==> src/rtl/rpi_cap_pkg.sv <==
`default_nettype none
// ============================================================================
// Module      : rpi_cap_pkg
// Description : Shared types and constants for the RPi video capture path:
//               capture FSM state encoding, pixel packing width, pixel-clock
//               divider width and the divider mask helper.
// Revision    : 1.0 - initial release
// ============================================================================
package rpi_cap_pkg;

  // Capture FSM states
  typedef enum logic [1:0] {
    S_IDLE   = 2'd0,
    S_VBLANK = 2'd1,
    S_ACTIVE = 2'd2
  } state_t;

  localparam int PIX_PER_BYTE = 8;
  localparam int DIV_W        = 4;

  // Divider mask for a 2-bit select: (2 << sel) - 1 -> 1/3/7/15
  function automatic logic [DIV_W-1:0] div_mask(input logic [1:0] sel);
    logic [DIV_W:0] m;
    m = ((DIV_W+1)'(2) << sel) - (DIV_W+1)'(1);
    return m[DIV_W-1:0];
  endfunction

endpackage
`default_nettype wire

==> src/rtl/sync_ff.sv <==
`default_nettype none
// ============================================================================
// Module      : sync_ff
// Description : DEPTH-stage flop chain bringing one asynchronous input into
//               the clk domain. q is the last stage.
// Revision    : 1.0 - initial release
// ============================================================================
module sync_ff #(
  parameter int DEPTH = 2
) (
  input  logic clk,
  input  logic rst_n,
  input  logic d,
  output logic q
);

  logic [DEPTH-1:0] r_stage;

  // Shift the raw input through the synchroniser chain
  always_ff @(posedge clk or negedge rst_n) begin
    if (!rst_n) begin
      r_stage <= '0;
    end else begin
      r_stage <= {r_stage[DEPTH-2:0], d};
    end
  end

  assign q = r_stage[DEPTH-1];

endmodule
`default_nettype wire

==> src/rtl/rpi_video_sampler.sv <==
`default_nettype none
// ============================================================================
// Module      : rpi_video_sampler
// Description : Capture front end for the SRAM recorder. Synchronises the RPi
//               h_sync/v_sync/color pins, samples color at a key-selected
//               division of clk, packs 8 pixels per byte (MSB = earliest) and
//               offers bytes on a valid/ready handshake. Also reports frame
//               start, active line count and a sticky byte-drop flag.
//               Build option: TEST_PATTERN_EN replaces the sampled pixel with
//               an 8x8 checkerboard (line_cnt[3] ^ pix_cnt[3]).
// Revision    : 1.0 - initial release
// ============================================================================
module rpi_video_sampler
  import rpi_cap_pkg::*;
#(
  parameter int LINE_W  = 10,
  parameter int SYNC_FF = 2
) (
  input  logic              clk,
  input  logic              rst_n,
  input  logic              rpi_h_sync,
  input  logic              rpi_v_sync,
  input  logic              rpi_color,
  input  logic [1:0]        key,
  output logic [7:0]        pix_data,
  output logic              pix_valid,
  input  logic              pix_ready,
  output logic              frame_start,
  output logic [LINE_W-1:0] line_cnt,
  output logic              overflow
);

  // ---------------------------------------------------------------- sync
  logic [2:0] w_raw;
  logic [2:0] w_sync;
  logic       w_h_sync;
  logic       w_v_sync;
  logic       w_color;

  assign w_raw = {rpi_h_sync, rpi_v_sync, rpi_color};

  for (genvar gi = 0; gi < 3; gi++) begin : g_sync
    sync_ff #(.DEPTH(SYNC_FF)) u_sync (
      .clk   (clk),
      .rst_n (rst_n),
      .d     (w_raw[gi]),
      .q     (w_sync[gi])
    );
  end

  assign w_h_sync = w_sync[2];
  assign w_v_sync = w_sync[1];
  assign w_color  = w_sync[0];

  logic r_h_prev;
  logic r_v_prev;

  // One extra delay on the synced syncs for edge detection
  always_ff @(posedge clk or negedge rst_n) begin
    if (!rst_n) begin
      r_h_prev <= 1'b0;
      r_v_prev <= 1'b0;
    end else begin
      r_h_prev <= w_h_sync;
      r_v_prev <= w_v_sync;
    end
  end

  logic w_h_rise;
  logic w_v_rise;
  logic w_v_fall;

  assign w_h_rise = w_h_sync & ~r_h_prev;
  assign w_v_rise = w_v_sync & ~r_v_prev;
  assign w_v_fall = ~w_v_sync & r_v_prev;

  // ------------------------------------------------------------- divider
  logic [DIV_W-1:0] r_div_cnt;
  logic [1:0]       r_div_sel;
  logic [DIV_W-1:0] w_mask;
  logic             w_tick;

  // Free-running divider; the rate select only changes at a frame boundary
  always_ff @(posedge clk or negedge rst_n) begin
    if (!rst_n) begin
      r_div_cnt <= '0;
      r_div_sel <= '0;
    end else begin
      r_div_cnt <= r_div_cnt + DIV_W'(1);
      if (w_v_rise) begin
        r_div_sel <= key;
      end
    end
  end

  assign w_mask = div_mask(r_div_sel);
  assign w_tick = ((r_div_cnt & w_mask) == w_mask);

  // ----------------------------------------------------------------- FSM
  state_t            r_state;
  logic              r_frame_start;
  logic [LINE_W-1:0] r_line_cnt;

  logic w_line_end;
  logic w_sample;

  assign w_line_end = (r_state == S_ACTIVE) && w_h_rise;
  assign w_sample   = (r_state == S_ACTIVE) && !w_h_sync && w_tick;

  // Frame/line tracking; the first partial frame after reset is skipped in S_IDLE
  always_ff @(posedge clk or negedge rst_n) begin
    if (!rst_n) begin
      r_state       <= S_IDLE;
      r_frame_start <= 1'b0;
      r_line_cnt    <= '0;
    end else begin
      r_frame_start <= w_v_rise;
      case (r_state)
        S_IDLE:   if (w_v_rise) r_state <= S_VBLANK;
        S_VBLANK: if (w_v_fall) r_state <= S_ACTIVE;
        S_ACTIVE: if (w_v_rise) r_state <= S_VBLANK;
        default:  r_state <= S_IDLE;
      endcase
      if (w_v_rise) begin
        r_line_cnt <= '0;
      end else if (w_line_end && (r_line_cnt != '1)) begin
        r_line_cnt <= r_line_cnt + LINE_W'(1);
      end
    end
  end

  // -------------------------------------------------------- pixel source
  logic w_bit;

`ifdef TEST_PATTERN_EN
  logic [3:0] r_pix_cnt;

  // Pixel position within the line, drives the checkerboard column phase
  always_ff @(posedge clk or negedge rst_n) begin
    if (!rst_n) begin
      r_pix_cnt <= '0;
    end else if (w_v_rise || w_line_end) begin
      r_pix_cnt <= '0;
    end else if (w_sample) begin
      r_pix_cnt <= r_pix_cnt + 4'd1;
    end
  end

  assign w_bit = r_line_cnt[3] ^ r_pix_cnt[3];
`else
  assign w_bit = w_color;
`endif

  // ------------------------------------------------------- byte assembly
  logic [7:0] r_shift;
  logic [2:0] r_bit_cnt;
  logic [7:0] w_shift_nxt;
  logic [2:0] w_bit_cnt_nxt;
  logic       w_byte_done;
  logic [7:0] w_byte;
  logic [3:0] w_pad;

  assign w_pad = 4'(PIX_PER_BYTE) - {1'b0, r_bit_cnt};

  // Next shift state and completed byte; frame start beats line end beats sample
  always_comb begin
    w_shift_nxt   = r_shift;
    w_bit_cnt_nxt = r_bit_cnt;
    w_byte_done   = 1'b0;
    w_byte        = '0;
    if (w_v_rise) begin
      w_shift_nxt   = '0;
      w_bit_cnt_nxt = '0;
    end else if (w_line_end) begin
      if (r_bit_cnt != 3'd0) begin
        w_byte_done = 1'b1;
        w_byte      = r_shift << w_pad;
      end
      w_shift_nxt   = '0;
      w_bit_cnt_nxt = '0;
    end else if (w_sample) begin
      w_shift_nxt   = {r_shift[6:0], w_bit};
      w_bit_cnt_nxt = r_bit_cnt + 3'd1;
      if (r_bit_cnt == 3'd7) begin
        w_byte_done = 1'b1;
        w_byte      = {r_shift[6:0], w_bit};
      end
    end
  end

  // Register the shift register and its bit counter
  always_ff @(posedge clk or negedge rst_n) begin
    if (!rst_n) begin
      r_shift   <= '0;
      r_bit_cnt <= '0;
    end else begin
      r_shift   <= w_shift_nxt;
      r_bit_cnt <= w_bit_cnt_nxt;
    end
  end

  // ------------------------------------------------------ output handshake
  logic [7:0] r_pix_data;
  logic       r_pix_valid;
  logic       r_overflow;
  logic       w_can_load;
  logic       w_drop;

  assign w_can_load = !r_pix_valid || pix_ready;
  assign w_drop     = w_byte_done && !w_can_load;

  // Output byte is frozen while stalled; a byte finishing then is lost
  always_ff @(posedge clk or negedge rst_n) begin
    if (!rst_n) begin
      r_pix_data  <= '0;
      r_pix_valid <= 1'b0;
      r_overflow  <= 1'b0;
    end else begin
      if (w_byte_done && w_can_load) begin
        r_pix_data  <= w_byte;
        r_pix_valid <= 1'b1;
      end else if (r_pix_valid && pix_ready) begin
        r_pix_valid <= 1'b0;
      end
      if (w_v_rise) begin
        r_overflow <= 1'b0;
      end else if (w_drop) begin
        r_overflow <= 1'b1;
      end
    end
  end

  assign pix_data    = r_pix_data;
  assign pix_valid   = r_pix_valid;
  assign frame_start = r_frame_start;
  assign line_cnt    = r_line_cnt;
  assign overflow    = r_overflow;

endmodule
`default_nettype wire

==> config.mk <==
export PLATFORM = ihp-sg13g2
export DESIGN_NAME = rpi_video_sampler
export DESIGN_NICKNAME = d
export VERILOG_FILES = /design/src/rtl/rpi_cap_pkg.sv /design/src/rtl/sync_ff.sv /design/src/rtl/rpi_video_sampler.sv
export SDC_FILE = /design/constraint.sdc
export NUM_CORES = 1
export LEC_CHECK = 0
export ABC_CLOCK_PERIOD_IN_PS = 1200
export BUFFER_PORTS_ARGS = -buffer_cell sg13g2_buf_2
export CAP_MARGIN = 20
export CORE_MARGIN = 24
export CORE_UTILIZATION = 50
export CTS_BUF_LIST = sg13g2_buf_4
export DETAILED_ROUTE_END_ITERATION = 7
export PLACE_DENSITY = 0.75
export SETUP_SLACK_MARGIN = 0.05
export SYNTH_ARGS = -nofsm -noshare
export SYNTH_HDL_FRONTEND = slang
export SYNTH_SLANG_ARGS = --single-unit
==> constraint.sdc <==
create_clock -name clk -period 1.2 [get_ports clk]
set_input_delay 0.36 -clock clk [delete_from_list [all_inputs] [get_ports clk]]
set_output_delay 0.36 -clock clk [all_outputs]
set_load 0.05 [all_outputs]
Word level (Yosys, flattened, before mapping)
Cells that the tools add are included.

cells by class
  equal/unequal tests = 7
  $mul = 0
  div/mod/pow operators = 0
  $lt $le $gt $ge = 0
  mux-type cells = 25
  reduce and logical (&&, ||, !) cells = 19
  add/sub/neg operators = 5
  bitwise logic cells = 7
  shift operators = 2

operator list
  kind                                                                   count
  8-bit 2-to-1 mux                                                       8
  10-bit 2-to-1 mux                                                      2
  10-bit by 1-bit adder with 10-bit output, second input constant        1
  10-bit inequality test, second input constant                          1
  1-bit 2-to-1 mux                                                       9
  3-bit 2-to-1 mux                                                       3
  8-bit by 4-bit << shifter with 8-bit output                            1
  1-bit logical AND                                                      7
  2-bit nonzero test                                                     3
  3-bit nonzero test                                                     2
  4-bit by 1-bit adder with 4-bit output, second input constant          1
  4-bit bitwise AND                                                      1
  4-bit equality test                                                    1
  2-bit 2-to-1 mux                                                       2
  2-bit one-hot mux with 2 select lines                                  1
  2-bit by 2-bit << shifter with 4-bit output, first input constant      1
  4-bit by 2-bit subtractor with 4-bit output, second input constant     1
  4-bit by 3-bit subtractor with 4-bit output, first input constant      1
  3-bit by 1-bit adder with 3-bit output, second input constant          1
  1-bit bitwise AND                                                      3
  3-bit equality test, second input constant                             1
  1-bit logical NOT                                                      3
  1-bit NOT                                                              3
  2-bit by 1-bit equality test with 1-bit output, second input constant  1
  other kinds (7)                                                        7

word-level totals
  input port bits = 8
  memory bits (writable) = 0
  register bits = 48
  memories kept = 0
  bits in latches = 0
  output and inout port bits = 21
  memory bits (read-only) = 0

Logic depth before layout (Yosys ltp)
Gate-level depths: netlist of run 1.

  depth after elaboration = 11
  depth in mapped cells = 8

Cells and area by module
From an unflattened synthesis of run 1, not the netlist that was laid out.

second synthesis, totals
  cells, all modules = 216
  area total of the unflattened synthesis = 4051.5 um^2

modules (own cells, without submodules)
  module             times used  cells an instance  area an instance (um^2)  sequential area each (um^2)
  rpi_video_sampler  1           210                3757.5                   2008.5
  sync_ff            3           2                  98.0                     98.0

Worst setup path before layout of run 1
OpenSTA, ideal clock, no wires.

  path type = reg2reg
  start = register r_line_cnt[0], in the netlist line_cnt[0]
  end = register r_line_cnt[8], in the netlist line_cnt[8]
  period minus slack after synthesis = 1.308 ns
  arrival time = 1.191 ns
  stages on the path, launching flop included = 6
  path slack = -0.108 ns
  path buffers = 0
  path through = dfrbpq_1 > nand3_1 > nor4_2 > nand3_1 > mux2_1 > and2_1

on the way
  longest elaborated chain between the ends = 3
  elaborated cells between the ends (all ways) = 6
  those cells by class = 1 x add/sub; 1 x eq/ne; 2 x mux; 2 x reduce/logical

RTL lines
  what                                                                                       RTL line                                            RTL
  start: declaration                                                                         rpi_video_sampler.sv:102                            logic [LINE_W-1:0] r_line_cnt;
  start signal: assignment                                                                   rpi_video_sampler.sv:127                            r_line_cnt <= r_line_cnt + LINE_W'(1);
  10-bit by 1-bit adder with 10-bit output / 10-bit inequality test (equally long branches)  rpi_video_sampler.sv:127, rpi_video_sampler.sv:126
  10-bit 2-to-1 mux / 1-bit logical AND (equally long branches)                              rpi_video_sampler.sv:126                            end else if (w_line_end && (r_line_cnt != '1)) begin
  10-bit 2-to-1 mux / 2-bit nonzero test (equally long branches)                             n/a

Several ways; a longest one is shown, not always the timed one. The select of a mux whose other input is x is not followed.
A chain may end at the register's enable or synchronous reset.

Worst setup path in the final report of run 1
  start = register r_state[0]
  end = register r_line_cnt[5], in the netlist line_cnt[5]

on the way
  longest elaborated chain between the ends = 4

RTL lines
  what                          RTL line                  RTL
  start: declaration            rpi_video_sampler.sv:100  state_t r_state;
  start signal: assignment      rpi_video_sampler.sv:113  r_state <= S_IDLE;
  start signal: assignment      rpi_video_sampler.sv:119  S_IDLE: if (w_v_rise) r_state <= S_VBLANK;
  start signal: assignment      rpi_video_sampler.sv:120  S_VBLANK: if (w_v_fall) r_state <= S_ACTIVE;
  2-bit equality test           rpi_video_sampler.sv:107  assign w_line_end = (r_state == S_ACTIVE) && w_h_rise;
  1-bit logical AND             rpi_video_sampler.sv:107
  1-bit logical AND             rpi_video_sampler.sv:126
  2-bit nonzero test (no line)  n/a

Every way passes these cells.

==> run_results.csv, run 1 <==
group,metric,value,unit
floorplanning,ioPinCount,29,
timing,rsz0062_at_grt,"yes",
global_route,antenna_found_initial,0,
clock_network,htree_levels,3,
place,dp.final_hpwl,4.96,mm
setup_path,end_kind,"flop",
timing,relSlewSlack,90.0,%
power,pwr-share-seq,70.7,%
outcome,status,"completed",
floorplanning,num_rows,23,
floorplanning,core,0.00785,mm^2
floorplanning,fp.dieArea,0.0192,mm^2
min_path,hold_class,"flop to flop",
clock_network,cts.path.max_buffers,2,
yosys,yosys_warnings,1,
clock_network,cts_hold_buffers,0,
floorplanning,fp.dieH,139,um
place,port_buffers,28,
timing,drv_fanout,0,
drt,drc,0,
timing,fmax,872,MHz
setup_path,worstPathArrival,1.26,ns
yosys,synth.cell_area,0.00410,mm^2
drt,post_drt_wl_per_cell,22.8,um
yosys,synth_seq_cells,47,
yosys,synth.avg_cell_area,19.1,um^2
floorplanning,die_x,139,um
power,ir_drop,5610,uV
drt,viasPerCell,5.82,
clock_network,clkTransAtPathRegs,0.05,ns
timing,tns,0,ns
yosys,synth_area_leaders,"dfrbpq_1, mux2_1, nand2_1, o21ai_1, xnor2_1",
drt,via_count,1647,
yosys,ys.flop_type,"dfrbpq_1",
clock_network,cts_tree,"done",
final_layout,diodes,0,
clock_network,cts_sinks,47,
setup_path,crit_slowest_cell,"dfrbpq_2",
global_route,grt_pass1_vias,1765,
final_layout,fin_nets,286,
final_layout,syn_to_final_growth,16.6,%
clock_network,numCtsBuffers,9,
setup_path,crit_type,"flop to flop",
timing,worst_hold_slack,0.196,ns
drt,postRouteWirelength,6.44,mm
drt,ant_nets,0,
yosys,ys_types,30,
floorplanning,start_util,52.3,%
global_route,grtUsageTotal,4.83,%
power,p_int,2.62,mW
setup_path,crit_path_max_fanout,8,
timing,worst_pin_slew,0.252,ns
setup_path,path_cells,"nand2b_2 > buf_1 > or2_2 > nor4_1 > xnor2_1 > nor2_1",
yosys,syn-instance-count,215,
drt,dr.pass1.iters,4,
yosys,synth-seq-area-share,56.1,%
job,drv_cap,0,
timing,fin_worst_skew,0.0109,ns
power,pwr-share-clk,20.3,%
global_route,grt_max_degree,9,
timing,finalSetupViolCount,0,
timing,fin_crit_sh,95.5,%
floorplanning,tapCellCount,0,
final_layout,drive_gt1_share,24.0,%
setup_path,cp-start-kind,"flop",
power,p_comb_share,9.0,%
global_route,grt_overflow,0,
timing,layout_setup_ws,0.0537,ns
timing,finalMaxSlewViolations,0,
global_route,grt_pass1_wl,10.3,mm
yosys,synth_common_cells,"dfrbpq_1, mux2_1, nand2_1",
yosys,syn_nets,223,
place,pre_cts_ws,0.0318,ns
setup_path,required,1.31,ns
power,swShare,16.9,%
yosys,yosysMostFrequentCell,"dfrbpq_1",
setup_path,critical_path.max_stage_delay,0.20,ns
place,gp_congestion,0.519,
power,power.density,660,mW/mm^2
clock_network,clockRootBuffer,"buf_4",
drt,drt_iter0_drc,67,
setup_path,path_buf_inv,1,
power,leakage,220,nW
power,p_switching,0.533,mW
setup_path,cp_top_family,"simple AND/OR/NAND/NOR gates",
yosys,yosys.area.top_type,"dfrbpq_1",
timing,period_minus_slack,1.15,ns
yosys,netlist.area_leader.share,56.1,%
clock_network,clock_latency,0.24,ns
timing,final-hold-violation-count,0,
## final cells by class
class	count	area [um^2]
Fill cell	390	3060
Timing Repair Buffer	61	568
Clock buffer	9	131
Clock inverter	7	38.1
Multi-Input combinational cell	144	1650
Inverter	15	81.6
Sequential cell	47	2320
## path summary, 6_finish.rpt
check,from,end,cells past startpoint,slack (ns)
max,r_state[0]$_DFFE_PN0P_,line_cnt[5]$_DFFE_PN0P_,6,0.05
min,g_sync[1].u_sync.r_stage[0]$_DFF_PN0_,g_sync[1].u_sync.r_stage[1]$_DFF_PN0_,0,0.20
max reg2reg,r_state[0]$_DFFE_PN0P_,line_cnt[5]$_DFFE_PN0P_,6,0.05
min reg2reg,g_sync[1].u_sync.r_stage[0]$_DFF_PN0_,g_sync[1].u_sync.r_stage[1]$_DFF_PN0_,0,0.20
max in group asynchronous,rst_n,r_shift[0]$_DFFE_PN0P_,3,0.56
min in group asynchronous,rst_n,r_state[0]$_DFFE_PN0P_,2,0.44
## registers in the layout (all words and copies together), names as in the netlist
signal / cells
r_state: 2
r_h_prev: 1
frame_start: 1
overflow: 1
pix_valid: 1
pix_data: 8
r_shift: 7
r_bit_cnt: 3
r_div_cnt: 4
r_div_sel: 2
line_cnt: 10
g_sync.u_sync.r_stage: 6
r_v_prev: 1
## through the flow
step                      cell area (um^2)  instances  power [mW]  utilization [%]
after floorplan                       4120        215        2.43                -
after global placement                4530        262        2.51             57.7
after detailed placement              4530        262        2.52             57.7
after CTS                             4700        278        3.15             59.9
after global routing                  4780        283        3.26             61.0
final                                 4780        283        3.15             61.0
## cell usage in the layout, fill, tap and decap left out, drive strengths merged, types with 9 or more instances in the layout
cell type and instances:
nor2 16, a21oi 10, inv 22, nand3 13, nor3 9, o21ai 15
buf 70, mux2 21, dfrbpq 47, xnor2 9, nand2 19
## timing repair
item | 4_1_cts | 5_1_grt
setup endpoints to repair | 5 | 24
setup buffers | 0 | 5
gates resized for setup | 2 | 13
pin swaps | 0 | 4
## routing by layer
metal | up-vias | GRT usage (%) | wire length [um]
Metal2 | 728 | 11.8 | 3390
Metal1 | 906 | - | -
Metal3 | 13 | 7.96 | 2980
Metal5 | - | 0 | 0
Metal4 | 0 | 0 | 75
## cells by family (layout without fill, tap and decap cells)
kind of cell	Yosys count	in the layout	share of synthesized area, %
and+or+nand+nor	81	81	17.8
DFF	47	47	56.1
AOI/OAI and AO/OA	29	29	6.68
buffers and inverters	24	92	4.38
muxes	23	23	11.1
xor gates and xnor gates	11	11	3.89
## power groups by stage
stage / clock network (mW) / registers, mW / logic (mW)
CTS: 0.653 / 2.23 / 0.266
detailed placement: 0 / 2.25 / 0.264
finish: 0.639 / 2.23 / 0.285
global route: 0.714 / 2.23 / 0.313
global placement: 0 / 2.25 / 0.260
floorplan: 0 / 2.27 / 0.157
No activity file was read; power rests on OpenSTA's default activity.
==> run 2: changes to the inputs <==
- ABC_CLOCK_PERIOD_IN_PS: 1200 -> 1500
- PLACE_DENSITY: 0.75 -> 0.72
- clock period: 1.2 -> 1.5 ns (I/O delays scaled with it)
==> run 2 against run 1 <==
Net effect: clock power decreased by 24%; first-iteration DRC count grew 7.5%; routed wire length shrank 1.8%; final cell count is 6.7% lower; total power is 22% lower; global-route usage fell by 0.088 points.
==> run_results.csv, run 2 (same netlist as run 1, synthesis figures left out) <==
group,metric,value,unit
setup_path,worstReg2RegStart,"r_state[0]$_DFFE_PN0P_",
global_route,grt_pass1_wl,10.2,mm
final_layout,fin_area,0.00455,mm^2
setup_path,critical_path.max_stage_delay,0.21,ns
setup_path,cp_top_family,"simple AND/OR/NAND/NOR gates",
floorplanning,core,0.00785,mm^2
setup_path,crit_type,"flop to flop",
timing,fin_worst_skew,0.00410,ns
drt,via_count,1614,
floorplanning,start_util,52.3,%
clock_network,numCtsBuffers,9,
timing,tns,0,ns
clock_network,cts_hold_buffers,0,
drt,dr.pass1.iters,4,
place,dp.final_hpwl,4.92,mm
timing,worst_pin_slew,0.333,ns
drt,viasPerCell,6.11,
global_route,antenna_found_initial,0,
clock_network,clkTransAtPathRegs,0.04,ns
drt,postRouteWirelength,6.33,mm
setup_path,end_kind,"flop",
floorplanning,fp.dieH,139,um
place,gp_congestion,0.520,
timing,drv_fanout,0,
global_route,grt_max_degree,9,
place,pre_cts_ws,0.187,ns
timing,final-hold-violation-count,0,
global_route,grt_overflow,0,
floorplanning,fp.dieArea,0.0192,mm^2
floorplanning,tapCellCount,0,
place,dpl-instance-area,0.00441,mm^2
final_layout,largest_reg_flops,10,
timing,relSlewSlack,86.7,%
setup_path,required,1.61,ns
global_route,grtUsageTotal,4.75,%
timing,rsz0062_at_grt,"no",
setup_path,crit_path_max_fanout,7,
global_route,grt_pass1_vias,1711,
floorplanning,die_x,139,um
outcome,status,"completed",
drt,drc,0,
setup_path,crit_start,"r_state[0]$_DFFE_PN0P_",
timing,finalSetupViolCount,0,
clock_network,cts_sinks,47,
drt,post_drt_wl_per_cell,24.0,um
power,power.density,542,mW/mm^2
timing,period_minus_slack,1.30,ns
clock_network,htree_levels,3,
setup_path,worstPathArrival,1.41,ns
clock_network,clock_latency,0.23,ns
clock_network,cts_tree,"done",
setup_path,r2r_slack,0.20,ns
place,port_buffers,28,
final_layout,syn_to_final_growth,10.8,%
setup_path,crit_cells,6,
floorplanning,num_rows,23,
power,ir_drop,5470,uV
setup_path,rr_worst_depth,6,
clock_network,cts_setup_buffers,0,
drt,ant_nets,0,
min_path,min_path_cells,0,
setup_path,crit_path_end,"pix_data[4]$_DFFE_PN0P_",
timing,fin_crit_sh,86.4,%
setup_path,crit_slowest_cell,"nor3_1",
setup_path,path_cells,"nand2b_2 > nor3_1 > nand3_1 > o21ai_1 > buf_1 > mux2_1",
clock_network,clockRootBuffer,"buf_4",
clock_network,cts.path.max_buffers,2,
final_layout,diodes,0,
final_layout,fin_nets,273,
final_layout,final_cell_mix,"dfrbpq_1, buf_2, mux2_1",
setup_path,cp-start-kind,"flop",
power,leakage,228,nW
final_layout,drive_gt1_share,17.0,%
drt,drt_iter0_drc,72,
setup_path,path_buf_inv,1,
final_layout,final_common_cell,"dfrbpq_1",
clock_network,postCtsResizedCells,0,
timing,finalMaxSlewViolations,0,
timing,fmax,772,MHz
setup_path,reg2reg_to,"pix_data[4]$_DFFE_PN0P_",
final_layout,utilization,57.9,%
job,drv_cap,0,
min_path,hold_class,"flop to flop",
floorplanning,ioPinCount,29,
timing,layout_setup_ws,0.204,ns
-- run 2: changes by cell type in the layout (fill, tap and decap cells not counted), sizes merged --
cell and delta:
buf -13, inv -6
-- run 2: through the flow --
step / hold WS, ns / total power [mW] / std cells
global placement: 0.184 / 2.00 / 254
detailed placement: 0.186 / 2.00 / 254
CTS: 0.199 / 2.48 / 264
global route: 0.206 / 2.55 / 264
floorplan: 0.184 / 1.94 / 215
finish: 0.198 / 2.46 / 264
-- run 2: layer usage --
layer	GRT usage, %	routed length [um]	vias to the layer above
Metal5	0	0	-
Metal4	0	59	0
Metal3	7.67	2980	16
Metal2	11.8	3290	720
Metal1	-	-	878
-- run 2: how the worst min path moves through the flow --
stage / from / endpoint
floorplan: g_sync[0].u_sync.r_stage[0]$_DFF_PN0_ / g_sync[0].u_sync.r_stage[1]$_DFF_PN0_
global placement: g_sync[1].u_sync.r_stage[0]$_DFF_PN0_ / g_sync[1].u_sync.r_stage[1]$_DFF_PN0_
detailed placement: g_sync[0].u_sync.r_stage[0]$_DFF_PN0_ / g_sync[0].u_sync.r_stage[1]$_DFF_PN0_
CTS: g_sync[0].u_sync.r_stage[0]$_DFF_PN0_ / g_sync[0].u_sync.r_stage[1]$_DFF_PN0_
global route: g_sync[0].u_sync.r_stage[0]$_DFF_PN0_ / g_sync[0].u_sync.r_stage[1]$_DFF_PN0_
finish: g_sync[0].u_sync.r_stage[0]$_DFF_PN0_ / g_sync[0].u_sync.r_stage[1]$_DFF_PN0_
-- run 2: power breakdown --
| group | internal (mW) | switching (mW) |
|---|---|---|
| registers | 1.75 | 0.0267 |
| clock network | 0.222 | 0.261 |
| logic | 0.0854 | 0.116 |
-- run 2: area by class of cell --
cell class / instances / area, um^2
repair buffers: 48 / 405
clock buffers: 9 / 131
multi-input cells: 144 / 1620
fillers: 415 / 3300
clock inverters: 1 / 5.44
inverters: 15 / 81.6
flip-flops and latches: 47 / 2300
==> run 3: changes to the inputs <==
- ABC_AREA: not set -> 1
==> run 3 against run 2 <==
Net effect: synthesized cell count is 35% higher; register-to-register slack worse by 0.03 ns; sequential share of layout area is 1.5 points lower; routed wire length is 16% higher; clock skew is 0.0037 ns higher; cell area is 5.1% higher; first-iteration DRC count is 130% higher; combinational power grew to 2.6 times the previous value; maximum frequency is 2.4% lower; hold slack better by 0.00079 ns; flip-flop and latch count is 1 higher; clock-buffer cell count stayed put; largest cell class unchanged; largest power group unchanged.
==> run_results.csv, run 3 <==
group,metric,value,unit
setup_path,crit_slowest_cell,"dfrbpq_1",
yosys,syn_nets,298,
drt,drc,0,
final_layout,final_common_cell,"nand2_1",
floorplanning,num_rows,23,
timing,worst_hold_slack,0.198,ns
clock_network,clock_latency,0.23,ns
yosys,ys_types,23,
final_layout,fin_nets,353,
clock_network,numCtsBuffers,9,
global_route,grt_max_degree,9,
final_layout,fin_area,0.00478,mm^2
global_route,grtUsageTotal,5.39,%
yosys,synth.cell_area,0.00428,mm^2
clock_network,clockRootBuffer,"buf_4",
setup_path,crit_path_max_fanout,8,
final_layout,utilization,59.6,%
power,p_total,2.96,mW
power,leakage,220,nW
timing,worst_pin_slew,0.260,ns
setup_path,cp_top_family,"simple AND/OR/NAND/NOR gates",
timing,fin_worst_skew,0.00784,ns
drt,ant_nets,0,
drt,postRouteWirelength,7.33,mm
setup_path,rr_worst_depth,8,
clock_network,cts_sinks,48,
final_layout,largest_reg_flops,10,
timing,finalMaxSlewViolations,0,
min_path,min_path_cells,0,
min_path,hold_start,"g_sync[0].u_sync.r_stage[0]$_DFF_PN0_",
power,ir_drop,11400,uV
final_layout,syn_to_final_growth,11.6,%
setup_path,worstPathArrival,1.44,ns
clock_network,cts.path.max_buffers,2,
setup_path,critical_path.max_stage_delay,0.24,ns
setup_path,required,1.61,ns
setup_path,end_kind,"flop",
final_layout,diodes,0,
global_route,grt_pass1_wl,11.9,mm
global_route,grt_pass1_vias,1992,
drt,via_count,1960,
setup_path,path_cells,"nand3_1 > nor3_1 > nand4_1 > nor3_1 > nor2b_2 > buf_1 > nand2_1 > nand2_1",
drt,dr.pass1.iters,4,
clock_network,clkTransAtPathRegs,0.05,ns
floorplanning,core,0.00801,mm^2
yosys,yosys.area.top_type,"dfrbpq_1",
timing,period_minus_slack,1.33,ns
min_path,whs_endpoint,"g_sync[0].u_sync.r_stage[1]$_DFF_PN0_",
setup_path,r2r_slack,0.17,ns
yosys,synth_area_leaders,"dfrbpq_1, nand2_1, o21ai_1, nor2_1, inv_1",
timing,final-hold-violation-count,0,
job,drv_cap,0,
floorplanning,tapCellCount,0,
timing,tns,0,ns
clock_network,htree_levels,3,
setup_path,worstReg2RegStart,"line_cnt[0]$_DFFE_PN0P_",
clock_network,cts_hold_buffers,0,
floorplanning,ioPinCount,29,
yosys,yosys_warnings,1,
yosys,netlist.area_leader.share,54.9,%
clock_network,cts_tree,"done",
power,power.density,619,mW/mm^2
final_layout,drive_gt1_share,14.9,%
floorplanning,fp.dieArea,0.0198,mm^2
timing,fin_crit_sh,88.5,%
place,dp.final_hpwl,5.71,mm
yosys,syn-instance-count,290,
yosys,synth_seq_cells,48,
yosys,synth-seq-area-share,54.9,%
timing,fmax,753,MHz
setup_path,cp-start-kind,"flop",
yosys,ys.flop_type,"dfrbpq_1",
drt,viasPerCell,5.71,
setup_path,reg2reg_to,"line_cnt[1]$_DFFE_PN0P_",
outcome,status,"completed",
floorplanning,start_util,53.4,%
place,gp_congestion,0.505,
setup_path,crit_type,"flop to flop",
timing,rsz0062_at_grt,"no",
timing,finalSetupViolCount,0,
place,dpl-instance-area,0.00463,mm^2
drt,post_drt_wl_per_cell,21.4,um
timing,relSlewSlack,89.6,%
drt,drt_iter0_drc,165,
floorplanning,fp.dieH,141,um
timing,drv_fanout,0,
floorplanning,die_x,141,um
yosys,synth.avg_cell_area,14.8,um^2
yosys,yosysMostFrequentCell,"nand2_1",
global_route,grt_overflow,0,
setup_path,path_buf_inv,1,
global_route,antenna_found_initial,0,
place,port_buffers,28,
min_path,hold_class,"flop to flop",
yosys,synth_common_cells,"nand2_1, dfrbpq_1, inv_1",
final_layout,final_cell_mix,"nand2_1, dfrbpq_1, inv_1",
## run 3: cell types whose count changed in the layout (fill, tap and decap cells not counted), moves of 7 or more
cell / before / now
inv_1: 16 / 36
nand2_1: 19 / 82
nor2_1: 16 / 30
o21ai_1: 15 / 29
mux2_1: 21 / 0
xnor2_1: 9 / 2
## run 3: worst register-to-register path, stage delays in order, from the launching register on
cell and delay (ns):
dfrbpq_1 0.24, nand3_1 0.16, nor3_1 0.20, nand4_1 0.16, nor3_1 0.14, nor2b_2 0.06, buf_1 0.14, nand2_1 0.07
nand2_1 0.05
## run 3: area by class of cell
cell class              instances  area (um^2)
fillers                       449         3230
flip-flops and latches         48         2350
multi-input cells             202         1700
repair buffers                 48          403
inverters                      36          196
clock buffers                   9          131
## run 3: logic make-up after synthesis
group,share of synthesized area [%]
compound gates,7.92
xor+xnor,1.02
buf+inv,5.42
flops,54.9
simple gates,30.7
## run 3: stage by stage
stage	setup WS [ns]	instances
floorplan	0.236	290
global placement	0.198	332
detailed placement	0.159	332
CTS	0.136	341
global route	0.0614	343
finish	0.172	343
## run 3: report_power, final
group          total (mW)  switching (mW)  internal [mW]
Clock               0.489           0.268          0.221
Combinational       0.532           0.359          0.173
Sequential           1.94          0.0593           1.88
## run 3: repair_timing
action	CTS	global route
setup buffers	0	2
gates resized for setup	0	1
setup endpoints to repair	0	8
## run 3: routing by layer
| metal | vias to the layer above | routed length (um) | global-route usage (%) |
|---|---|---|---|
| Metal1 | 1073 | - | - |
| Metal2 | 840 | 3840 | 13.6 |
| Metal3 | 47 | 3140 | 8.39 |
| Metal4 | 0 | 341 | 0.164 |
| Metal5 | - | 0 | 0 |
## run 3: worst max path at each step
stage | depth (start not counted) | slack (ns) | startpoint | end
2_1_floorplan | 8 | 0.24 | line_cnt[0]$_DFFE_PN0P_ | line_cnt[0]$_DFFE_PN0P_
3_3_place_gp | 9 | 0.20 | line_cnt[0]$_DFFE_PN0P_ | line_cnt[3]$_DFFE_PN0P_
3_5_place_dp | 9 | 0.16 | line_cnt[0]$_DFFE_PN0P_ | line_cnt[1]$_DFFE_PN0P_
4_1_cts | 9 | 0.14 | line_cnt[0]$_DFFE_PN0P_ | line_cnt[1]$_DFFE_PN0P_
5_1_grt | 8 | 0.06 | line_cnt[0]$_DFFE_PN0P_ | line_cnt[1]$_DFFE_PN0P_
6_report | 8 | 0.17 | line_cnt[0]$_DFFE_PN0P_ | line_cnt[1]$_DFFE_PN0P_
